[config.mk]
export PLATFORM = ihp-sg13g2
export DESIGN_NAME = branch_resolve_ctrl
export DESIGN_NICKNAME = d
export VERILOG_FILES = /design/src/rtl/branch_resolve_ctrl.sv
export SDC_FILE = /design/constraint.sdc
export NUM_CORES = 1
export LEC_CHECK = 0
export BUFFER_PORTS_ARGS = -buffer_cell sg13g2_buf_2
export CORE_MARGIN = 25
export CORE_UTILIZATION = 40
export CTS_CLUSTER_DIAMETER = 30
export DETAILED_ROUTE_END_ITERATION = 10
export PLACE_DENSITY_LB_ADDON = 0.1
export SLEW_MARGIN = 20
export SYNTH_ARGS = -nofsm -noshare
export SYNTH_HDL_FRONTEND = slang
export SYNTH_SLANG_ARGS = --single-unit
[constraint.sdc]
create_clock -name clk -period 5.41 [get_ports clk]
set_clock_uncertainty 0.15 [all_clocks]
set_input_delay 0.541 -clock clk [delete_from_list [all_inputs] [get_ports clk]]
set_output_delay 0.541 -clock clk [all_outputs]
set_load 0.02 [all_outputs]
[src/rtl/branch_resolve_ctrl.sv]
// rtl/branch_resolve_ctrl.sv - conditional branch resolution sequencer with operand wait and statistics
// Holds one branch until both operands arrive, then resolves it for one cycle.
module branch_resolve_ctrl #(
  parameter int CNT_W = 16
) (
  input  logic             clk,
  input  logic             reset_n,
  input  logic             br_valid_in,
  output logic             br_ready_out,
  input  logic [2:0]       br_funct3_in,
  input  logic [31:0]      br_pc_in,
  input  logic [31:0]      br_offset_in,
  input  logic             br_pred_taken_in,
  input  logic             rs1_ready_in,
  input  logic [31:0]      rs1_data_in,
  input  logic             rs2_ready_in,
  input  logic [31:0]      rs2_data_in,
  input  logic             flush_in,
  output logic             stall_out,
  output logic             resolved_valid_out,
  output logic             resolved_taken_out,
  output logic             redirect_valid_out,
  output logic [31:0]      redirect_pc_out,
  output logic [CNT_W-1:0] branch_count_out,
  output logic [CNT_W-1:0] mispredict_count_out
);

  typedef enum logic [1:0] {IDLE, WAIT_OPS, RESOLVE} state_t;

  state_t           r_state;
  state_t           w_state_nxt;
  logic [2:0]       r_funct3;
  logic [31:0]      r_pc;
  logic [31:0]      r_offset;
  logic             r_pred;
  logic [31:0]      r_rs1;
  logic [31:0]      r_rs2;
  logic             r_have1;
  logic             r_have2;
  logic [CNT_W-1:0] r_br_cnt;
  logic [CNT_W-1:0] r_mp_cnt;

  logic             w_accept;
  logic             w_cap1;
  logic             w_cap2;
  logic             w_taken;
  logic             w_mispredict;
  logic             w_retire;
  logic [31:0]      w_target;

  assign br_ready_out = (r_state == IDLE) & ~flush_in;
  assign stall_out    = (r_state == WAIT_OPS);
  assign w_accept     = br_valid_in & br_ready_out;

  // An operand is latched at most once per branch; later ready pulses are ignored.
  assign w_cap1 = rs1_ready_in & ~flush_in &
                  (w_accept | ((r_state == WAIT_OPS) & ~r_have1));
  assign w_cap2 = rs2_ready_in & ~flush_in &
                  (w_accept | ((r_state == WAIT_OPS) & ~r_have2));

  always_comb begin
    w_state_nxt = r_state;
    if (flush_in) begin
      w_state_nxt = IDLE;
    end else begin
      case (r_state)
        IDLE: begin
          if (w_accept)
            w_state_nxt = (rs1_ready_in & rs2_ready_in) ? RESOLVE : WAIT_OPS;
        end
        WAIT_OPS: begin
          if ((r_have1 | rs1_ready_in) & (r_have2 | rs2_ready_in))
            w_state_nxt = RESOLVE;
        end
        default: w_state_nxt = IDLE;
      endcase
    end
  end

  always_comb begin
    w_taken = 1'b0;
    case (r_funct3)
      3'b000:  w_taken = (r_rs1 == r_rs2);
      3'b001:  w_taken = (r_rs1 != r_rs2);
      3'b100:  w_taken = (r_rs1 <  r_rs2);
      3'b101:  w_taken = (r_rs1 >= r_rs2);
      default: w_taken = 1'b0;
    endcase
  end

  assign w_target     = r_pc + (w_taken ? r_offset : 32'd4);
  assign w_mispredict = w_taken ^ r_pred;
  assign w_retire     = (r_state == RESOLVE) & ~flush_in;

  assign resolved_valid_out   = w_retire;
  assign resolved_taken_out   = (r_state == RESOLVE) & w_taken;
  assign redirect_valid_out   = w_retire & w_mispredict;
  assign redirect_pc_out      = (r_state == RESOLVE) ? w_target : 32'd0;
  assign branch_count_out     = r_br_cnt;
  assign mispredict_count_out = r_mp_cnt;

  always_ff @(posedge clk or negedge reset_n) begin
    if (!reset_n) begin
      r_state  <= IDLE;
      r_funct3 <= 3'd0;
      r_pc     <= 32'd0;
      r_offset <= 32'd0;
      r_pred   <= 1'b0;
      r_rs1    <= 32'd0;
      r_rs2    <= 32'd0;
      r_have1  <= 1'b0;
      r_have2  <= 1'b0;
      r_br_cnt <= '0;
      r_mp_cnt <= '0;
    end else begin
      r_state <= w_state_nxt;
      if (w_accept) begin
        r_funct3 <= br_funct3_in;
        r_pc     <= br_pc_in;
        r_offset <= br_offset_in;
        r_pred   <= br_pred_taken_in;
      end
      if (w_cap1)
        r_rs1 <= rs1_data_in;
      if (w_cap2)
        r_rs2 <= rs2_data_in;
      if (flush_in || (r_state == RESOLVE)) begin
        r_have1 <= 1'b0;
        r_have2 <= 1'b0;
      end else begin
        if (w_cap1)
          r_have1 <= 1'b1;
        if (w_cap2)
          r_have2 <= 1'b1;
      end
      if (w_retire) begin
        if (r_br_cnt != {CNT_W{1'b1}})
          r_br_cnt <= r_br_cnt + 1'b1;
        if (w_mispredict && (r_mp_cnt != {CNT_W{1'b1}}))
          r_mp_cnt <= r_mp_cnt + 1'b1;
      end
    end
  end

endmodule

[ihp-sg13g2_excerpts/config.mk]
# From ihp-sg13g2/config.mk (excerpt)
# The design's config.mk overrides what is set with ?=.
export DONT_USE_CELLS += \
sg13g2_lgcp_1 \
sg13g2_sighold \
sg13g2_slgcp_1 \
sg13g2_dfrbp_2
export MIN_ROUTING_LAYER    ?= Metal2
export MAX_ROUTING_LAYER    ?= Metal5
[ihp-sg13g2_excerpts/tech.lef]
# From ihp-sg13g2/lef/sg13g2_tech.lef (excerpt)
LAYER Metal2
  TYPE ROUTING ;
  DIRECTION VERTICAL ;
  PITCH 0.48 ;
  WIDTH 0.20 ;
END Metal2
LAYER Metal3
  TYPE ROUTING ;
  DIRECTION HORIZONTAL ;
  PITCH 0.42 ;
  WIDTH 0.20 ;
END Metal3
LAYER Metal4
  TYPE ROUTING ;
  DIRECTION VERTICAL ;
  PITCH 0.48 ;
  WIDTH 0.20 ;
END Metal4
LAYER Metal5
  TYPE ROUTING ;
  DIRECTION HORIZONTAL ;
  PITCH 0.42 ;
  WIDTH 0.20 ;
END Metal5
# From ihp-sg13g2/lef/sg13g2_stdcell.lef (excerpt)
SITE CoreSite
  CLASS CORE ;
  SIZE 0.48 BY 3.78 ;
END CoreSite
[ihp-sg13g2_excerpts/setRC.tcl]
# From ihp-sg13g2/setRC.tcl (excerpt)
# Resistance in kohm and capacitance in pF, per um of wire. Final timing uses extracted values instead.
set_layer_rc -layer Metal2 -resistance 2.53519E-03 -capacitance 1.69121E-04
set_layer_rc -layer Metal3 -resistance 1.54329E-03 -capacitance 1.82832E-04
set_layer_rc -layer Metal4 -resistance 6.31424E-04 -capacitance 1.66454E-04
set_layer_rc -layer Metal5 -resistance 6.84051E-04 -capacitance 8.57431E-05
set_wire_rc -signal -resistance 2.07259E-03 -capacitance 1.73072E-04
set_wire_rc -clock -resistance 2.48603E-03 -capacitance 1.44812E-04
[ihp-sg13g2_excerpts/cells.lib]
/* Parts of the Liberty data used for synthesis and timing (excerpt, values as in the source). It
   holds, for a selection of cell families, the type with the most total area after synthesis of the
   first run. Some cells of the worst setup path after synthesis of the first run are included. Some
   of that path's arcs have their delay table, with only the index points near the path's slews and
   loads. Where several tables fit an arc's edges, the slowest sets its delay; tables that set no
   delay on this path are left out. Other cells, attributes and tables are omitted. */
/* ihp-sg13g2/lib/sg13g2_stdcell_typ_1p20V_25C.lib */
library (sg13g2_stdcell_typ_1p20V_25C) {
  delay_model : table_lookup;
  capacitive_load_unit (1,pf);
  leakage_power_unit : "1pW";
  time_unit : "1ns";
  voltage_unit : "1V";
  nom_temperature : 25;
  nom_voltage : 1.2;
  operating_conditions (sg13g2_stdcell_typ_1p20V_25C) {
    process : 1;
    temperature : 25;
    voltage : 1.2;
  }
  lu_table_template (TIMING_DELAY_7x7ds1) {
    variable_1 : input_net_transition;
    variable_2 : total_output_net_capacitance;
  }
  cell (sg13g2_a21o_1) {
    area : 12.7008;
    pin (X) {
      direction : "output";
      function : "((A1*A2)+B1)";
      max_capacitance : 0.3;
      timing () {
        related_pin : "B1";
        timing_sense : positive_unate;
        timing_type : combinational;
        when : "(A1 * !A2)";
        cell_fall (TIMING_DELAY_7x7ds1) {
          index_1 ("0.0186, 0.0966, 0.174");
          index_2 ("0.001, 0.0234");
          values ( \
            "0.0901402, 0.154753", \
            "0.12255, 0.187535", \
            "0.146158, 0.212662" \
          );
        }
      }
    }
    pin (A1) {
      direction : "input";
      capacitance : 0.00271758;
      rise_capacitance : 0.00270998;
      fall_capacitance : 0.00272519;
    }
    pin (A2) {
      direction : "input";
      capacitance : 0.00280734;
      rise_capacitance : 0.00285139;
      fall_capacitance : 0.00276328;
    }
    pin (B1) {
      direction : "input";
      capacitance : 0.00263163;
      rise_capacitance : 0.00269596;
      fall_capacitance : 0.00256731;
    }
  }
  cell (sg13g2_buf_4) {
    area : 14.5152;
    pin (X) {
      direction : "output";
      function : "A";
      max_capacitance : 1.2;
      timing () {
        related_pin : "A";
        timing_sense : positive_unate;
        timing_type : combinational;
        cell_fall (TIMING_DELAY_7x7ds1) {
          index_1 ("0.0186, 0.0966");
          index_2 ("0.001, 0.0936");
          values ( \
            "0.0624446, 0.126646", \
            "0.0998451, 0.165055" \
          );
        }
      }
    }
    pin (A) {
      direction : "input";
      capacitance : 0.00370215;
      rise_capacitance : 0.0038592;
      fall_capacitance : 0.00354511;
    }
  }
  cell (sg13g2_dfrbpq_1) {
    area : 48.9888;
    cell_leakage_power : 510.516;
    pin (Q) {
      direction : "output";
      function : "IQ";
      max_capacitance : 0.3;
      timing () {
        related_pin : "CLK";
        timing_sense : non_unate;
        timing_type : rising_edge;
        cell_rise (TIMING_DELAY_7x7ds1) {
          index_1 ("0.0186, 0.0966");
          index_2 ("0.001, 0.0234");
          values ( \
            "0.156312, 0.221556", \
            "0.193883, 0.259702" \
          );
        }
      }
    }
    pin (CLK) {
      direction : "input";
      capacitance : 0.00276968;
      rise_capacitance : 0.00296935;
      fall_capacitance : 0.00253673;
    }
    pin (D) {
      direction : "input";
      capacitance : 0.00141962;
      rise_capacitance : 0.00140953;
      fall_capacitance : 0.00142972;
    }
    pin (RESET_B) {
      direction : "input";
      capacitance : 0.00508666;
      rise_capacitance : 0.00509659;
      fall_capacitance : 0.00507838;
    }
    ff (IQ,IQN) {
      clear : "RESET_B'";
      clocked_on : "CLK";
      next_state : "D";
    }
  }
  cell (sg13g2_mux2_1) {
    area : 18.144;
    cell_leakage_power : 246.339;
    pin (X) {
      direction : "output";
      function : "(!S*A0)+(S*A1)";
      max_capacitance : 0.3;
    }
    pin (A0) {
      direction : "input";
      capacitance : 0.00278055;
      rise_capacitance : 0.00282301;
      fall_capacitance : 0.00273808;
    }
    pin (A1) {
      direction : "input";
      capacitance : 0.00288461;
      rise_capacitance : 0.0029269;
      fall_capacitance : 0.00284232;
    }
    pin (S) {
      direction : "input";
      capacitance : 0.00505031;
      rise_capacitance : 0.00509659;
      fall_capacitance : 0.00500403;
    }
  }
  cell (sg13g2_nand4_1) {
    area : 10.8864;
    pin (Y) {
      direction : "output";
      function : "!(A*B*C*D)";
      max_capacitance : 0.3;
      timing () {
        related_pin : "C";
        timing_sense : negative_unate;
        timing_type : combinational;
        cell_fall (TIMING_DELAY_7x7ds1) {
          index_1 ("0.174, 0.3294");
          index_2 ("0.001, 0.0234, 0.039");
          values ( \
            "0.122763, 0.31317, 0.436788", \
            "0.149237, 0.359991, 0.487556" \
          );
        }
      }
    }
    pin (A) {
      direction : "input";
      capacitance : 0.00287103;
      rise_capacitance : 0.00290247;
      fall_capacitance : 0.00283958;
    }
    pin (B) {
      direction : "input";
      capacitance : 0.00301034;
      rise_capacitance : 0.00310698;
      fall_capacitance : 0.00291369;
    }
    pin (C) {
      direction : "input";
      capacitance : 0.00302907;
      rise_capacitance : 0.00313842;
      fall_capacitance : 0.00291972;
    }
    pin (D) {
      direction : "input";
      capacitance : 0.00299934;
      rise_capacitance : 0.00312127;
      fall_capacitance : 0.00287742;
    }
  }
  cell (sg13g2_nor4_1) {
    area : 10.8864;
    pin (Y) {
      direction : "output";
      function : "!(A+B+C+D)";
      max_capacitance : 0.3;
      timing () {
        related_pin : "D";
        timing_sense : negative_unate;
        timing_type : combinational;
        cell_rise (TIMING_DELAY_7x7ds1) {
          index_1 ("0.0186, 0.0966");
          index_2 ("0.001, 0.0234");
          values ( \
            "0.0712824, 0.340684", \
            "0.0957404, 0.36616" \
          );
        }
      }
    }
    pin (A) {
      direction : "input";
      capacitance : 0.00298675;
      rise_capacitance : 0.0029524;
      fall_capacitance : 0.00302109;
    }
    pin (B) {
      direction : "input";
      capacitance : 0.003003;
      rise_capacitance : 0.00299387;
      fall_capacitance : 0.00301212;
    }
    pin (C) {
      direction : "input";
      capacitance : 0.00297233;
      rise_capacitance : 0.00298617;
      fall_capacitance : 0.00295848;
    }
    pin (D) {
      direction : "input";
      capacitance : 0.00283259;
      rise_capacitance : 0.00292446;
      fall_capacitance : 0.00274073;
    }
  }
  cell (sg13g2_o21ai_1) {
    area : 9.072;
    cell_leakage_power : 126.64;
    pin (Y) {
      direction : "output";
      function : "!((A1+A2)*B1)";
      max_capacitance : 0.3;
    }
    pin (A1) {
      direction : "input";
      capacitance : 0.00337155;
      rise_capacitance : 0.00346418;
      fall_capacitance : 0.00327892;
    }
    pin (A2) {
      direction : "input";
      capacitance : 0.0033406;
      rise_capacitance : 0.00352754;
      fall_capacitance : 0.00315366;
    }
    pin (B1) {
      direction : "input";
      capacitance : 0.00320963;
      rise_capacitance : 0.00329962;
      fall_capacitance : 0.00311964;
    }
  }
  cell (sg13g2_or2_1) {
    area : 9.072;
    pin (X) {
      direction : "output";
      function : "(A+B)";
      max_capacitance : 0.3;
      timing () {
        related_pin : "A";
        timing_sense : positive_unate;
        timing_type : combinational;
        cell_fall (TIMING_DELAY_7x7ds1) {
          index_1 ("0.0186, 0.0966, 0.174");
          index_2 ("0.001, 0.0234, 0.039");
          values ( \
            "0.0927283, 0.157376, 0.193404", \
            "0.122088, 0.187558, 0.223618", \
            "0.142595, 0.209748, 0.246085" \
          );
        }
      }
    }
    pin (A) {
      direction : "input";
      capacitance : 0.00246875;
      rise_capacitance : 0.0024593;
      fall_capacitance : 0.00247819;
    }
    pin (B) {
      direction : "input";
      capacitance : 0.00229712;
      rise_capacitance : 0.00234896;
      fall_capacitance : 0.00224527;
    }
  }
  cell (sg13g2_xnor2_1) {
    area : 14.5152;
    cell_leakage_power : 194.767;
    pin (Y) {
      direction : "output";
      function : "!(A^B)";
      max_capacitance : 0.3;
      timing () {
        related_pin : "A";
        timing_sense : positive_unate;
        timing_type : combinational;
        when : "B";
        cell_rise (TIMING_DELAY_7x7ds1) {
          index_1 ("0.0186, 0.0966");
          index_2 ("0.001, 0.0234, 0.039");
          values ( \
            "0.0729248, 0.140903, 0.184162", \
            "0.10391, 0.172873, 0.216345" \
          );
        }
      }
    }
    pin (A) {
      direction : "input";
      capacitance : 0.00562179;
      rise_capacitance : 0.00565498;
      fall_capacitance : 0.0055886;
    }
    pin (B) {
      direction : "input";
      capacitance : 0.00508831;
      rise_capacitance : 0.00510961;
      fall_capacitance : 0.00506701;
    }
  }
}
Word-level counts from Yosys, hierarchy flattened
Cells that the tools add are included.
- add/subtract/negate cells: 3
- muxes and demuxes: 12
- reduce and logical (&&, ||, !) cells: 9
- magnitude comparators: 2
- equality and inequality tests: 11
- bitwise logic cells: 21
- operators with widths (operator ; number):
    32-bit two-way mux ; 2
    16-bit by 1-bit adder with 16-bit output, second input constant ; 2
    32-bit adder ; 1
    32-bit == test ; 1
    32-bit greater-or-equal comparator ; 1
    32-bit less-than comparator ; 1
    16-bit inequality test, second input constant ; 2
    32-bit inequality test ; 1
    1-bit AND ; 13
    2-bit two-way mux ; 4
    3-bit == test, second input constant ; 2
    2-bit AND reduction ; 3
    1-bit two-way mux ; 4
    1-bit bitwise OR ; 4
    1-bit case mux with 4 select lines ; 1
    2-bit case mux with 2 select lines ; 1
    2-bit nonzero test ; 2
    3-bit by 1-bit == test with 1-bit output, second input constant ; 1
    3-bit zero test ; 1
    3-bit by 2-bit inequality test with 1-bit output, second input constant ; 1
    3-bit inequality test, second input constant ; 1
    1-bit inverter ; 3
    2-bit by 1-bit == test with 1-bit output, second input constant ; 1
    2-bit == test, second input constant ; 1
    other kinds (4) ; 4
- output and inout port bits: 69
- input port bits: 138
- register bits: 168

Depth between registers and ports, before layout
Gate-level depths: netlist of the first run.
- word-level depth: 7
- mapped depth: 22
- depth with buffers taken out: 18

Worst setup path after synthesis of the first run
OpenSTA, ideal clock, no wires.
- kind: reg-to-output
- from: register r_rs1[0]
- to: output redirect_pc_out[30]
- path buffers: 2
- stages on the path, launching flop included: 21
- setup slack: 1846 ps
- data arrival time: 2873 ps
- path through: dfrbpq_1 xnor2_1 nand4_1 nor4_1 nand4_1 nor4_1 mux2_1 or4_1 buf_4 or2_1 a221oi_1 nand4_1 a21oi_2 a21oi_2 a21o_1 a22oi_1 or3_1 buf_8 nand4_1 nand4_1 mux2_1
- cells in the longest elaborated chain, start to end: 5
- ends and longest elaborated chain (element ; line ; source):
    start: declaration ; 36 ; logic [31:0] r_rs1;
    start signal: assignment ; 124 ; r_rs1 <= rs1_data_in;
    32-bit greater-or-equal comparator, or another cell as far along ; 86 ; 3'b101: w_taken = (r_rs1 >= r_rs2);
    1-bit case mux with 4 select lines * ; 82 ; case (r_funct3)
    32-bit two-way mux * ; 91 ; assign w_target = r_pc + (w_taken ? r_offset : 32'd4);
    32-bit adder * ; 91 ;
    32-bit two-way mux * ; 98 ; assign redirect_pc_out = (r_state == RESOLVE) ? w_target : 32'd0;
    end: declaration ; 23 ; output logic [31:0] redirect_pc_out,
Mark *: on every way between the ends. The rest lies on a longest branch, timed or not.

Worst setup path after layout of the first run
- from: register r_rs1[0]
- to: output redirect_pc_out[31]
The elaborated chain is that of the path after synthesis.

Cells and area after synthesis of the first run, for the excerpt's cell types
- cells by type (cell type ; number ; area of all instances (um2)):
    dfrbpq_1 ; 168 ; 8230.1
    mux2_1 ; 119 ; 2159.1
    xnor2_1 ; 73 ; 1059.6
    o21ai_1 ; 104 ; 943.5
    nand4_1 ; 21 ; 228.6
    a21o_1 ; 17 ; 215.9
    or2_1 ; 19 ; 172.4
    nor4_1 ; 12 ; 130.6
    buf_4 ; 2 ; 29.0
    other types (25) ; 686 ; 5977.4
    total ; 1221 ; 19146.3

Worst setup path after synthesis of the first run, arc by arc
OpenSTA, ideal clock, no wires.
- kind: reg-to-output
- launch clock arrival: 0.0000 ns
- arc by arc (cell type ; pins ; transitions ; slew at the input (ns) ; fanout ; output load (pF) ; cell delay (ns)):
    dfrbpq_1 ; CLK->Q ; rise->rise ; 0.0000 ; 4 ; 0.0138 ; 0.1844
    xnor2_1 ; A->Y ; rise->rise ; 0.0661 ; 1 ; 0.0031 ; 0.0982
    nand4_1 ; B->Y ; rise->fall ; 0.0634 ; 1 ; 0.0030 ; 0.1024
    nor4_1 ; A->Y ; fall->rise ; 0.0780 ; 1 ; 0.0031 ; 0.1604
    nand4_1 ; D->Y ; rise->fall ; 0.1176 ; 1 ; 0.0027 ; 0.1278
    nor4_1 ; D->Y ; fall->rise ; 0.0937 ; 1 ; 0.0051 ; 0.1443
    mux2_1 ; S->X ; rise->fall ; 0.1563 ; 2 ; 0.0056 ; 0.2019
    or4_1 ; A->X ; fall->fall ; 0.0428 ; 1 ; 0.0036 ; 0.2043
    buf_4 ; A->X ; fall->fall ; 0.0439 ; 8 ; 0.0236 ; 0.0903
    or2_1 ; A->X ; fall->fall ; 0.0336 ; 2 ; 0.0061 ; 0.1130
    a221oi_1 ; A2->Y ; fall->rise ; 0.0379 ; 4 ; 0.0150 ; 0.2511
    nand4_1 ; C->Y ; rise->fall ; 0.2540 ; 3 ; 0.0118 ; 0.2328
    a21oi_2 ; A1->Y ; fall->rise ; 0.1801 ; 3 ; 0.0120 ; 0.1191
    a21oi_2 ; A2->Y ; rise->fall ; 0.0831 ; 2 ; 0.0082 ; 0.0803
    a21o_1 ; B1->X ; fall->fall ; 0.0607 ; 3 ; 0.0090 ; 0.1308
    a22oi_1 ; A1->Y ; fall->rise ; 0.0453 ; 1 ; 0.0026 ; 0.0732
    or3_1 ; A->X ; rise->rise ; 0.0684 ; 1 ; 0.0087 ; 0.1140
    buf_8 ; A->X ; rise->rise ; 0.0480 ; 4 ; 0.0150 ; 0.0756
    nand4_1 ; D->Y ; rise->fall ; 0.0225 ; 1 ; 0.0028 ; 0.0989
    nand4_1 ; A->Y ; fall->rise ; 0.0809 ; 1 ; 0.0051 ; 0.0617
    mux2_1 ; S->X ; rise->fall ; 0.0507 ; 1 ; 0.0200 ; 0.2084
- data arrival time: 2.8730 ns
- required time: 4.7190 ns
- setup slack: 1.8460 ns

==> results.toml, run 1 <==
[setup_path]
cp-startpoint = "r_rs1[0]"
end_kind = "output port"
crit_top_cell = "buf_1"
crit_path_cell_trace = "xnor2_1 > nand4_1 > nor4_1 > nand4_1 > nor4_1 > mux2_1 > or4_1 > buf_1 > buf_1 > buf_1 > buf_1 > buf_1 > o21ai_1 > a22oi_1 > a21oi_1 > nand2b_1 > nand3_1 > a22oi_1 > a22oi_1 > nor3_1 > o21ai_1 > or3_1 > a21oi_1 > buf_2"
cp.required_ns = 4.72
max_stage_delay_ns = 0.24
arrival_ns = 4.06
r2r-start = "r_rs1[0]"
critPathLaunchType = "flop"
slowest_stage = "buf_1"
cp_max_fo = 8
worstSetupPathType = "flop to output port"

[finish]
area_growth_pct = 17.4
fin_util_pct = 47.9
final_area_sq_um = 22500
diodes = 0
final.fill_count = 2817
fin_nets = 1611
drive_gt1_share_pct = 17.7

[timing]
rsz0062_at_grt = "false"
slew_headroom_pct = 79.2
finalCritPeriodShare_pct = 87.8
setup_tns_ns = 0
worst_slack_ns = 0.662
finalSetupViolations = 0
clock.fmax_mhz = 211
worst_hold_slack_ns = 0.138
drv_fanout = 1
drv_slew = 0
worst_pin_slew_ns = 0.522
hold_viol = 0
period_needed_ns = 4.75

[status]
status = "finished with violations"
violations = "fanout limit"

[logic_synthesis]
syn_area_sq_um = 19100
avgSynthCellArea_sq_um = 15.7
synth-seq-cells = 168
synth.area.top_cells = "dfrbpq_1, mux2_1, xnor2_1"
synthDistinctLibCells = 34
yosysTopAreaCellShare_pct = 43.0
ys_warn_count = 1
yosys.area.top_type = "dfrbpq_1"
synth_cells = 1221
yosys_most_used_dff = "dfrbpq_1"
ys_seq_area_share_pct = 43.0
syn-num-nets = 1359

[cts]
clkSinkCount = 168
path_clk_slew_ns = 0.03
htree_levels = 5
cts_root_buf = "buf_8"
post-cts-setup-buffers = 0
clockBufferDepth = 3
cts_tree = "built"
holdBufCountCts = 0
cts_resized = 0
insertion_delay_ns = 0.37
cts_made_buffers = 49

[die]
dieArea_sq_um = 72200
nWellTaps = 0
start_util_pct = 40.8
die_h_um = 269
die_w_um = 269
core_sq_um = 47000
std_cell_rows = 57
io_pins = 207

[power_and_ir_drop]
p_leak_nw = 1650
pwr-share-clk_pct = 26.3
internal-power_w = 0.00362
vdd_drop_max_mv = 3.69
p_sw_share_pct = 27.7
seq_power_share_pct = 46.3
power_switching_w = 0.00139
cellPowerDensity_nw_per_um2 = 223
power_frac_comb_pct = 27.4

[placement]
dpl_cell_area_sq_um = 20900
portBuffers = 206
gp_congestion = 0.542
hpwlAfterDp_mm = 34.6
place_ws_ns = 1.02

[global_route]
grt_pass1_wl_mm = 66.7
grt_start_max_net_pins = 17
grt_overflow_total = 0
grt_pass1_vias = 9745
antenna_found_initial = 0
grt_usage_pct = 7.85

[worst_hold_path]
min_from = "mispredict_count_out[10]"
hp-class = "flop to flop"

[route]
vias = 9025
route.detailed.drc = 0
drt-initial-drc-count = 415
antenna_left = 0
firstDrtPassIters = 5
routed_wl_mm = 43.3
wl_per_cell_um = 29.2
via_per_inst = 6.10

[run]
max-cap-violations = 0
## power groups by stage
stage / logic (W) / registers [W] / clock network, W
final: 0.00137 / 0.00232 / 0.00132
after global routing: 0.00154 / 0.00236 / 0.00140
after CTS: 0.00138 / 0.00232 / 0.00134
after detailed placement: 0.00137 / 0.00233 / 0
after global placement: 0.00137 / 0.00233 / 0
after floorplan: 0.00113 / 0.00222 / 0
## layer usage
layer   wire [um]  up-vias  GRT usage, %  share of wire [%]
Metal4        510        0             0                1.2
Metal2      21900     4108          18.0                 51
Metal3      20900      103          13.8                 48
Metal5          0        -             0                  0
Metal1          -     4814             -                  -
## layout make-up
| type | instances | area [sq um] | share of cell area (%) |
|---|---|---|---|
| Timing Repair Buffer | 301 | 2560 | 11.4 |
| Sequential cell | 168 | 8230 | 36.6 |
| Inverter | 55 | 299 | 1.33 |
| Clock inverter | 8 | 43.5 | 0.194 |
| Clock buffer | 49 | 1500 | 6.69 |
| Multi-Input combinational cell | 898 | 9850 | 43.8 |
## worst max-delay path, delay by kind of cell, from the launching register on
| family | cells | cell delay, ns |
|---|---|---|
| simple gates | 9 | 1.30 |
| buf+inv | 6 | 1.15 |
| flops | 1 | 0.21 |
| xor+xnor | 1 | 0.11 |
| mux | 1 | 0.17 |
| compound gates | 7 | 0.75 |
## cell usage after synthesis, types with 12 or more instances
| cell | number |
|---|---|
| a21o_1 | 17 |
| a21oi_1 | 74 |
| a221oi_1 | 17 |
| a22oi_1 | 27 |
| and2_1 | 26 |
| buf_1 | 92 |
| dfrbpq_1 | 168 |
| inv_1 | 55 |
| mux2_1 | 119 |
| nand2_1 | 93 |
| nand2b_1 | 44 |
| nand3_1 | 43 |
| nand4_1 | 21 |
| nor2_1 | 96 |
| nor2b_1 | 31 |
| nor3_1 | 20 |
| nor4_1 | 12 |
| o21ai_1 | 104 |
| or2_1 | 19 |
| xnor2_1 | 73 |
| xor2_1 | 28 |
## worst paths after layout
| check | end | slack [ns] | depth (start not counted) |
|---|---|---|---|
| min | mispredict_count_out[10] | 0.14 | 1 |
| min in group asynchronous | mispredict_count_out[5] | 0.27 | 1 |
| max in group asynchronous | r_pc[6] | 3.73 | 5 |
| max | redirect_pc_out[31] | 0.66 | 24 |
| min reg2reg | mispredict_count_out[10] | 0.14 | 1 |
| max reg2reg | mispredict_count_out[3] | 2.02 | 16 |
## state kept, by name, summed over array words and instances (netlist names)
name	count
r_have2	1
r_rs1	32
branch_count_out	16
r_pred	1
r_have1	1
r_pc	32
r_state	2
r_offset	32
r_funct3	3
r_rs2	32
mispredict_count_out	16
## cells by family after synthesis
| family | Yosys count | share of synthesized area [%] |
|---|---|---|
| AO/OA/AOI/OAI | 242 | 12.6 |
| multiplexers | 119 | 11.3 |
| AND/OR/NAND/NOR | 436 | 19.9 |
| buffers and inverters | 155 | 5.56 |
| XOR/XNOR | 101 | 7.66 |
| flip-flops | 168 | 43.0 |
## stage by stage
| step | std cells | power (W) |
|---|---|---|
| after floorplan | 1221 | 0.00335 |
| after global placement | 1422 | 0.00370 |
| after detailed placement | 1422 | 0.00370 |
| after CTS | 1479 | 0.00504 |
| after global routing | 1479 | 0.00530 |
| final | 1479 | 0.00501 |
## cell usage in the layout, fill, tap and decap left out, drive strengths merged
| master | count |
|---|---|
| nor2 | 96 |
| dfrbpq | 168 |
| a221oi | 17 |
| a21oi | 77 |
| and4 | 5 |
| xnor2 | 73 |
| inv | 63 |
| o21ai | 104 |
| and3 | 7 |
| nand2 | 93 |
| buf | 350 |
| nor3 | 21 |
| or4 | 2 |
| xor2 | 28 |
| nand4 | 21 |
| nor2b | 32 |
| a21o | 17 |
| nand3 | 43 |
| nand3b | 8 |
| or3 | 5 |
| mux2 | 119 |
| a22oi | 27 |
| nand2b | 45 |
| and2 | 26 |
| or2 | 19 |
| nor4 | 13 |
Note: power is estimated with default switching activity, not from simulation.
==> run 2: changes to the inputs <==
--- a/config.mk
+++ b/config.mk
@@ -10,7 +10,7 @@
 export CORE_UTILIZATION = 40
 export CTS_CLUSTER_DIAMETER = 30
 export DETAILED_ROUTE_END_ITERATION = 10
-export PLACE_DENSITY_LB_ADDON = 0.1
+export PLACE_DENSITY = 0.6
 export SLEW_MARGIN = 20
 export SYNTH_ARGS = -nofsm -noshare
 export SYNTH_HDL_FRONTEND = slang
==> run 2 against run 1 <==
The run still ends with fanout limit unresolved. Clock power hardly changed. Global-route usage hardly changed. Count of clock-buffer cells in the layout stayed put. Wire length is 0.87% higher. First-iteration DRC count is 17% higher. Largest power group unchanged.
==> results.toml, run 2 (synthesis gave the netlist of run 1 again) <==
[die]
io_pins = 207
nWellTaps = 0
die_h_um = 269
std_cell_rows = 57
core_sq_um = 47000
dieArea_sq_um = 72200
start_util_pct = 40.8
die_w_um = 269

[power_and_ir_drop]
vdd_drop_max_mv = 2.48
p_leak_nw = 1660
finalPower_w = 0.00502
cellPowerDensity_nw_per_um2 = 224

[route]
routed_wl_mm = 43.6
wl_metal4_mm = 1.03
wl_metal2_mm = 21.8
via_per_inst = 6.24
vias = 9216
route.detailed.drc = 0
wl_metal3_mm = 20.8
wl_per_cell_um = 29.5
antenna_left = 0
drt-initial-drc-count = 484
firstDrtPassIters = 5

[status]
violations = "fanout limit"
status = "finished with violations"

[finish]
mostFrequentLayoutCells = "buf_2, dfrbpq_1, mux2_1"
final.fill_count = 2798
diodes = 0
layout.cells.non_filler = 1477
area_growth_pct = 17.4
final_common_cell = "buf_2"
drive_gt1_share_pct = 17.8
fin_nets = 1609

[global_route]
antenna_found_initial = 0
grt_start_max_net_pins = 17
grt_overflow_total = 0
grt_pass1_wl_mm = 66.7
grt_pass1_vias = 9694
grt_usage_pct = 7.88

[cts]
cts_resized = 0
holdBufCountCts = 0
cts_root_buf = "buf_8"
cts_made_buffers = 49
post-cts-setup-buffers = 0
path_clk_slew_ns = 0.03
cts_tree = "built"
clkSinkCount = 168
insertion_delay_ns = 0.37
clockBufferDepth = 3
htree_levels = 5

[timing]
setup_tns_ns = 0
clock.fmax_mhz = 207
hold_viol = 0
drv_fanout = 1
worst_pin_slew_ns = 0.640
drv_slew = 0
finalCritPeriodShare_pct = 89.5
worst_slack_ns = 0.570
worst_hold_slack_ns = 0.143
period_needed_ns = 4.84
finalSetupViolations = 0
rsz0062_at_grt = "false"
slew_headroom_pct = 74.5

[setup_path]
r2r-start = "r_rs1[0]"
cp-startpoint = "r_rs1[0]"
critPathLaunchType = "flop"
cp_max_fo = 8
worstSetupPathType = "flop to output port"
arrival_ns = 4.15
end_kind = "output port"
cp.required_ns = 4.72

[placement]
hpwlAfterDp_mm = 35.0
dp_cells = 1420
gp_congestion = 0.561
place_ws_ns = 0.949
portBuffers = 206

[run]
max-cap-violations = 0

[worst_hold_path]
min_from = "branch_count_out[9]"
hp-class = "flop to flop"
==> run 2: changes by cell type in the layout (fill, tap and decap cells not counted), sizes merged <==
cell / delta
buf: -2
==> run 2: layout make-up <==
cell class	count	area, sq um	area share (%)
repair buffers	299	2550	11.3
flip-flops and latches	168	8230	36.6
inverters	55	299	1.33
multi-input cells	898	9850	43.8
clock buffers	49	1500	6.69
clock inverters	8	43.5	0.194
==> run 2: layer usage <==
metal	vias up	GRT usage, %	share of wire (%)
Metal4	0	0.160	2.4
Metal5	-	0	0
Metal1	4810	-	-
Metal3	191	13.5	48
Metal2	4215	18.3	50
==> run 2: per-stage QoR <==
| stage | cell area, sq um | utilization, % |
|---|---|---|
| floorplan | 19100 | - |
| global placement | 20900 | 44.6 |
| detailed placement | 20900 | 44.6 |
| CTS | 22500 | 47.9 |
| global route | 22500 | 47.9 |
| finish | 22500 | 47.9 |
==> run 2: where the power goes <==
part           internal, W  total [W]  switching, W
combinational     0.000647    0.00138      0.000728
sequential         0.00209    0.00233      0.000238
clock             0.000882    0.00132      0.000435
total              0.00362    0.00502       0.00140
==> run 2: critical path: stages (launching register included) <==
cell	delay, ns
dfrbpq_1	0.22
xnor2_1	0.11
nand4_1	0.12
nor4_1	0.18
nand4_1	0.20
nor4_1	0.22
mux2_1	0.22
or4_1	0.32
buf_1	0.18
buf_1	0.17
buf_1	0.19
buf_1	0.17
buf_1	0.13
a22oi_1	0.18
nor2_1	0.11
a22oi_1	0.14
a22oi_1	0.10
nor3_1	0.30
o21ai_1	0.16
or3_1	0.17
a21oi_1	0.07
buf_2	0.12
==> run 2: worst paths after layout <==
kind | to | slack [ns] | cells after the start
max reg2reg | mispredict_count_out[13] | 1.73 | 15
min | branch_count_out[9] | 0.14 | 1
max | redirect_pc_out[31] | 0.57 | 21
min reg2reg | branch_count_out[9] | 0.14 | 1
min in group asynchronous | branch_count_out[1] | 0.28 | 1
max in group asynchronous | r_rs2[29] | 3.84 | 5
==> run 3: changes to the inputs <==
--- a/config.mk
+++ b/config.mk
@@ -8,10 +8,11 @@
 export BUFFER_PORTS_ARGS = -buffer_cell sg13g2_buf_2
 export CORE_MARGIN = 25
 export CORE_UTILIZATION = 40
+export CTS_BUF_LIST = sg13g2_buf_8
 export CTS_CLUSTER_DIAMETER = 30
 export DETAILED_ROUTE_END_ITERATION = 10
+export GPL_TIMING_DRIVEN = 0
 export PLACE_DENSITY = 0.6
-export SLEW_MARGIN = 20
 export SYNTH_ARGS = -nofsm -noshare
 export SYNTH_HDL_FRONTEND = slang
 export SYNTH_SLANG_ARGS = --single-unit
==> run 3 against run 2 <==
The run still ends with fanout limit unresolved. Combinational power increased by 16%. Non-clock buffer count increased by 90. Largest power group unchanged. Die area stayed put. Critical path depth is 4 higher. Critical path type unchanged.
==> results.toml, run 3 (synthesis gave the netlist of run 1 again) <==
[timing]
hold_viol = 0
finalCritPeriodShare_pct = 92.1
setup_tns_ns = 0
clock.fmax_mhz = 201
period_needed_ns = 4.98
worst_pin_slew_ns = 0.378
finalSetupViolations = 0
rsz0062_at_grt = "false"
drv_slew = 0
slew_headroom_pct = 84.9
worst_hold_slack_ns = 0.142
worst_slack_ns = 0.430
drv_fanout = 1

[die]
std_cell_rows = 57
start_util_pct = 40.8
core_sq_um = 47000
io_pins = 207
nWellTaps = 0
die_h_um = 269
die_w_um = 269
dieArea_sq_um = 72200

[finish]
fin_nets = 1699
area_growth_pct = 19.3
layout.cells.non_filler = 1567
multi_input_area_sq_um = 9870
final_common_cell = "buf_2"
mostFrequentLayoutCells = "buf_2, buf_1, dfrbpq_1"
drive_gt1_share_pct = 17.5
seq_area_sq_um = 8230
diodes = 0
final.fill_count = 2771

[placement]
dp_cells = 1510
hpwlAfterDp_mm = 39.2
portBuffers = 205
place_ws_ns = 0.406
gp_congestion = 0.554

[setup_path]
r2r_end = "mispredict_count_out[13]"
critPathLaunchType = "flop"
max_stage_delay_ns = 0.23
cp.required_ns = 4.72
r2r-start = "r_rs1[6]"
slowest_stage = "nand4_1"
end_kind = "output port"
worstSetupPathType = "flop to output port"
reg2reg_depth = 20
rrSetupSlack_ns = 1.37
arrival_ns = 4.29
crit_top_cell = "buf_1"
cp_max_fo = 8

[global_route]
grt_usage_pct = 8.78
grt_start_max_net_pins = 17
antenna_found_initial = 0
grt_overflow_total = 0
grt_pass1_vias = 9947
grt_pass1_wl_mm = 72.5

[worst_hold_path]
min_to = "branch_count_out[12]"
worstHoldPathCells = 1
min_from = "branch_count_out[12]"
hp-class = "flop to flop"

[cts]
cts_made_buffers = 49
post-cts-setup-buffers = 0
insertion_delay_ns = 0.31
clkSinkCount = 168
holdBufCountCts = 0
htree_levels = 5
cts_tree = "built"
clockBufferDepth = 3
path_clk_slew_ns = 0.03
cts_root_buf = "buf_8"
cts_resized = 0

[route]
routed_wl_mm = 48.7
via_per_inst = 6.12
wl_per_cell_um = 31.1
antenna_left = 0
drt-initial-drc-count = 515
vias = 9592
route.detailed.drc = 0
firstDrtPassIters = 4

[status]
violations = "fanout limit"
status = "finished with violations"

[power_and_ir_drop]
p_leak_nw = 1630
cellPowerDensity_nw_per_um2 = 215
vdd_drop_max_mv = 2.14

[run]
max-cap-violations = 0
## run 3: critical path, delay by kind of cell, from the launching register on
kind	cells	cell delay, ns
flip-flops	1	0.22
AND/OR/NAND/NOR	7	1.06
multiplexers	1	0.15
AO/OA/AOI/OAI	1	0.11
XOR/XNOR	2	0.20
buffers and inverters	14	2.21
## run 3: worst max path at each step
| stage | to | startpoint |
|---|---|---|
| after global routing | redirect_pc_out[4] | r_rs1[6] |
| after CTS | redirect_pc_out[4] | r_rs1[6] |
| after global placement | redirect_pc_out[30] | r_rs1[6] |
| after floorplan | redirect_pc_out[30] | r_rs1[0] |
| final | redirect_pc_out[6] | r_rs1[6] |
| after detailed placement | redirect_pc_out[4] | r_rs1[6] |
## run 3: report_power, final
group	internal [W]	switching [W]
combinational	0.000710	0.000887
sequential	0.00209	0.000143
clock	0.000668	0.000407
total	0.00347	0.00144
## run 3: final cells by class
type	instances	area share [%]
Multi-Input combinational cell	898	43.2
Buffer	100	3.35
Clock inverter	8	0.191
Timing Repair Buffer	289	10.8
Inverter	55	1.31
Clock buffer	49	5.06
Sequential cell	168	36.0
## run 3: per-stage QoR
stage	util (%)	area [sq um]	total power, W
2_1_floorplan	-	19100	0.00335
3_3_place_gp	44.7	21000	0.00375
6_report	48.6	22800	0.00491
3_5_place_dp	46.0	21600	0.00382
5_1_grt	48.6	22800	0.00518
4_1_cts	48.6	22800	0.00491
## run 3: metal layers
layer	GRT usage [%]	wire, um	vias up
Metal1	-	-	4988
Metal2	20.9	24500	4407
Metal3	14.8	23100	194
Metal4	0.0534	1100	3
Metal5	0	17	-
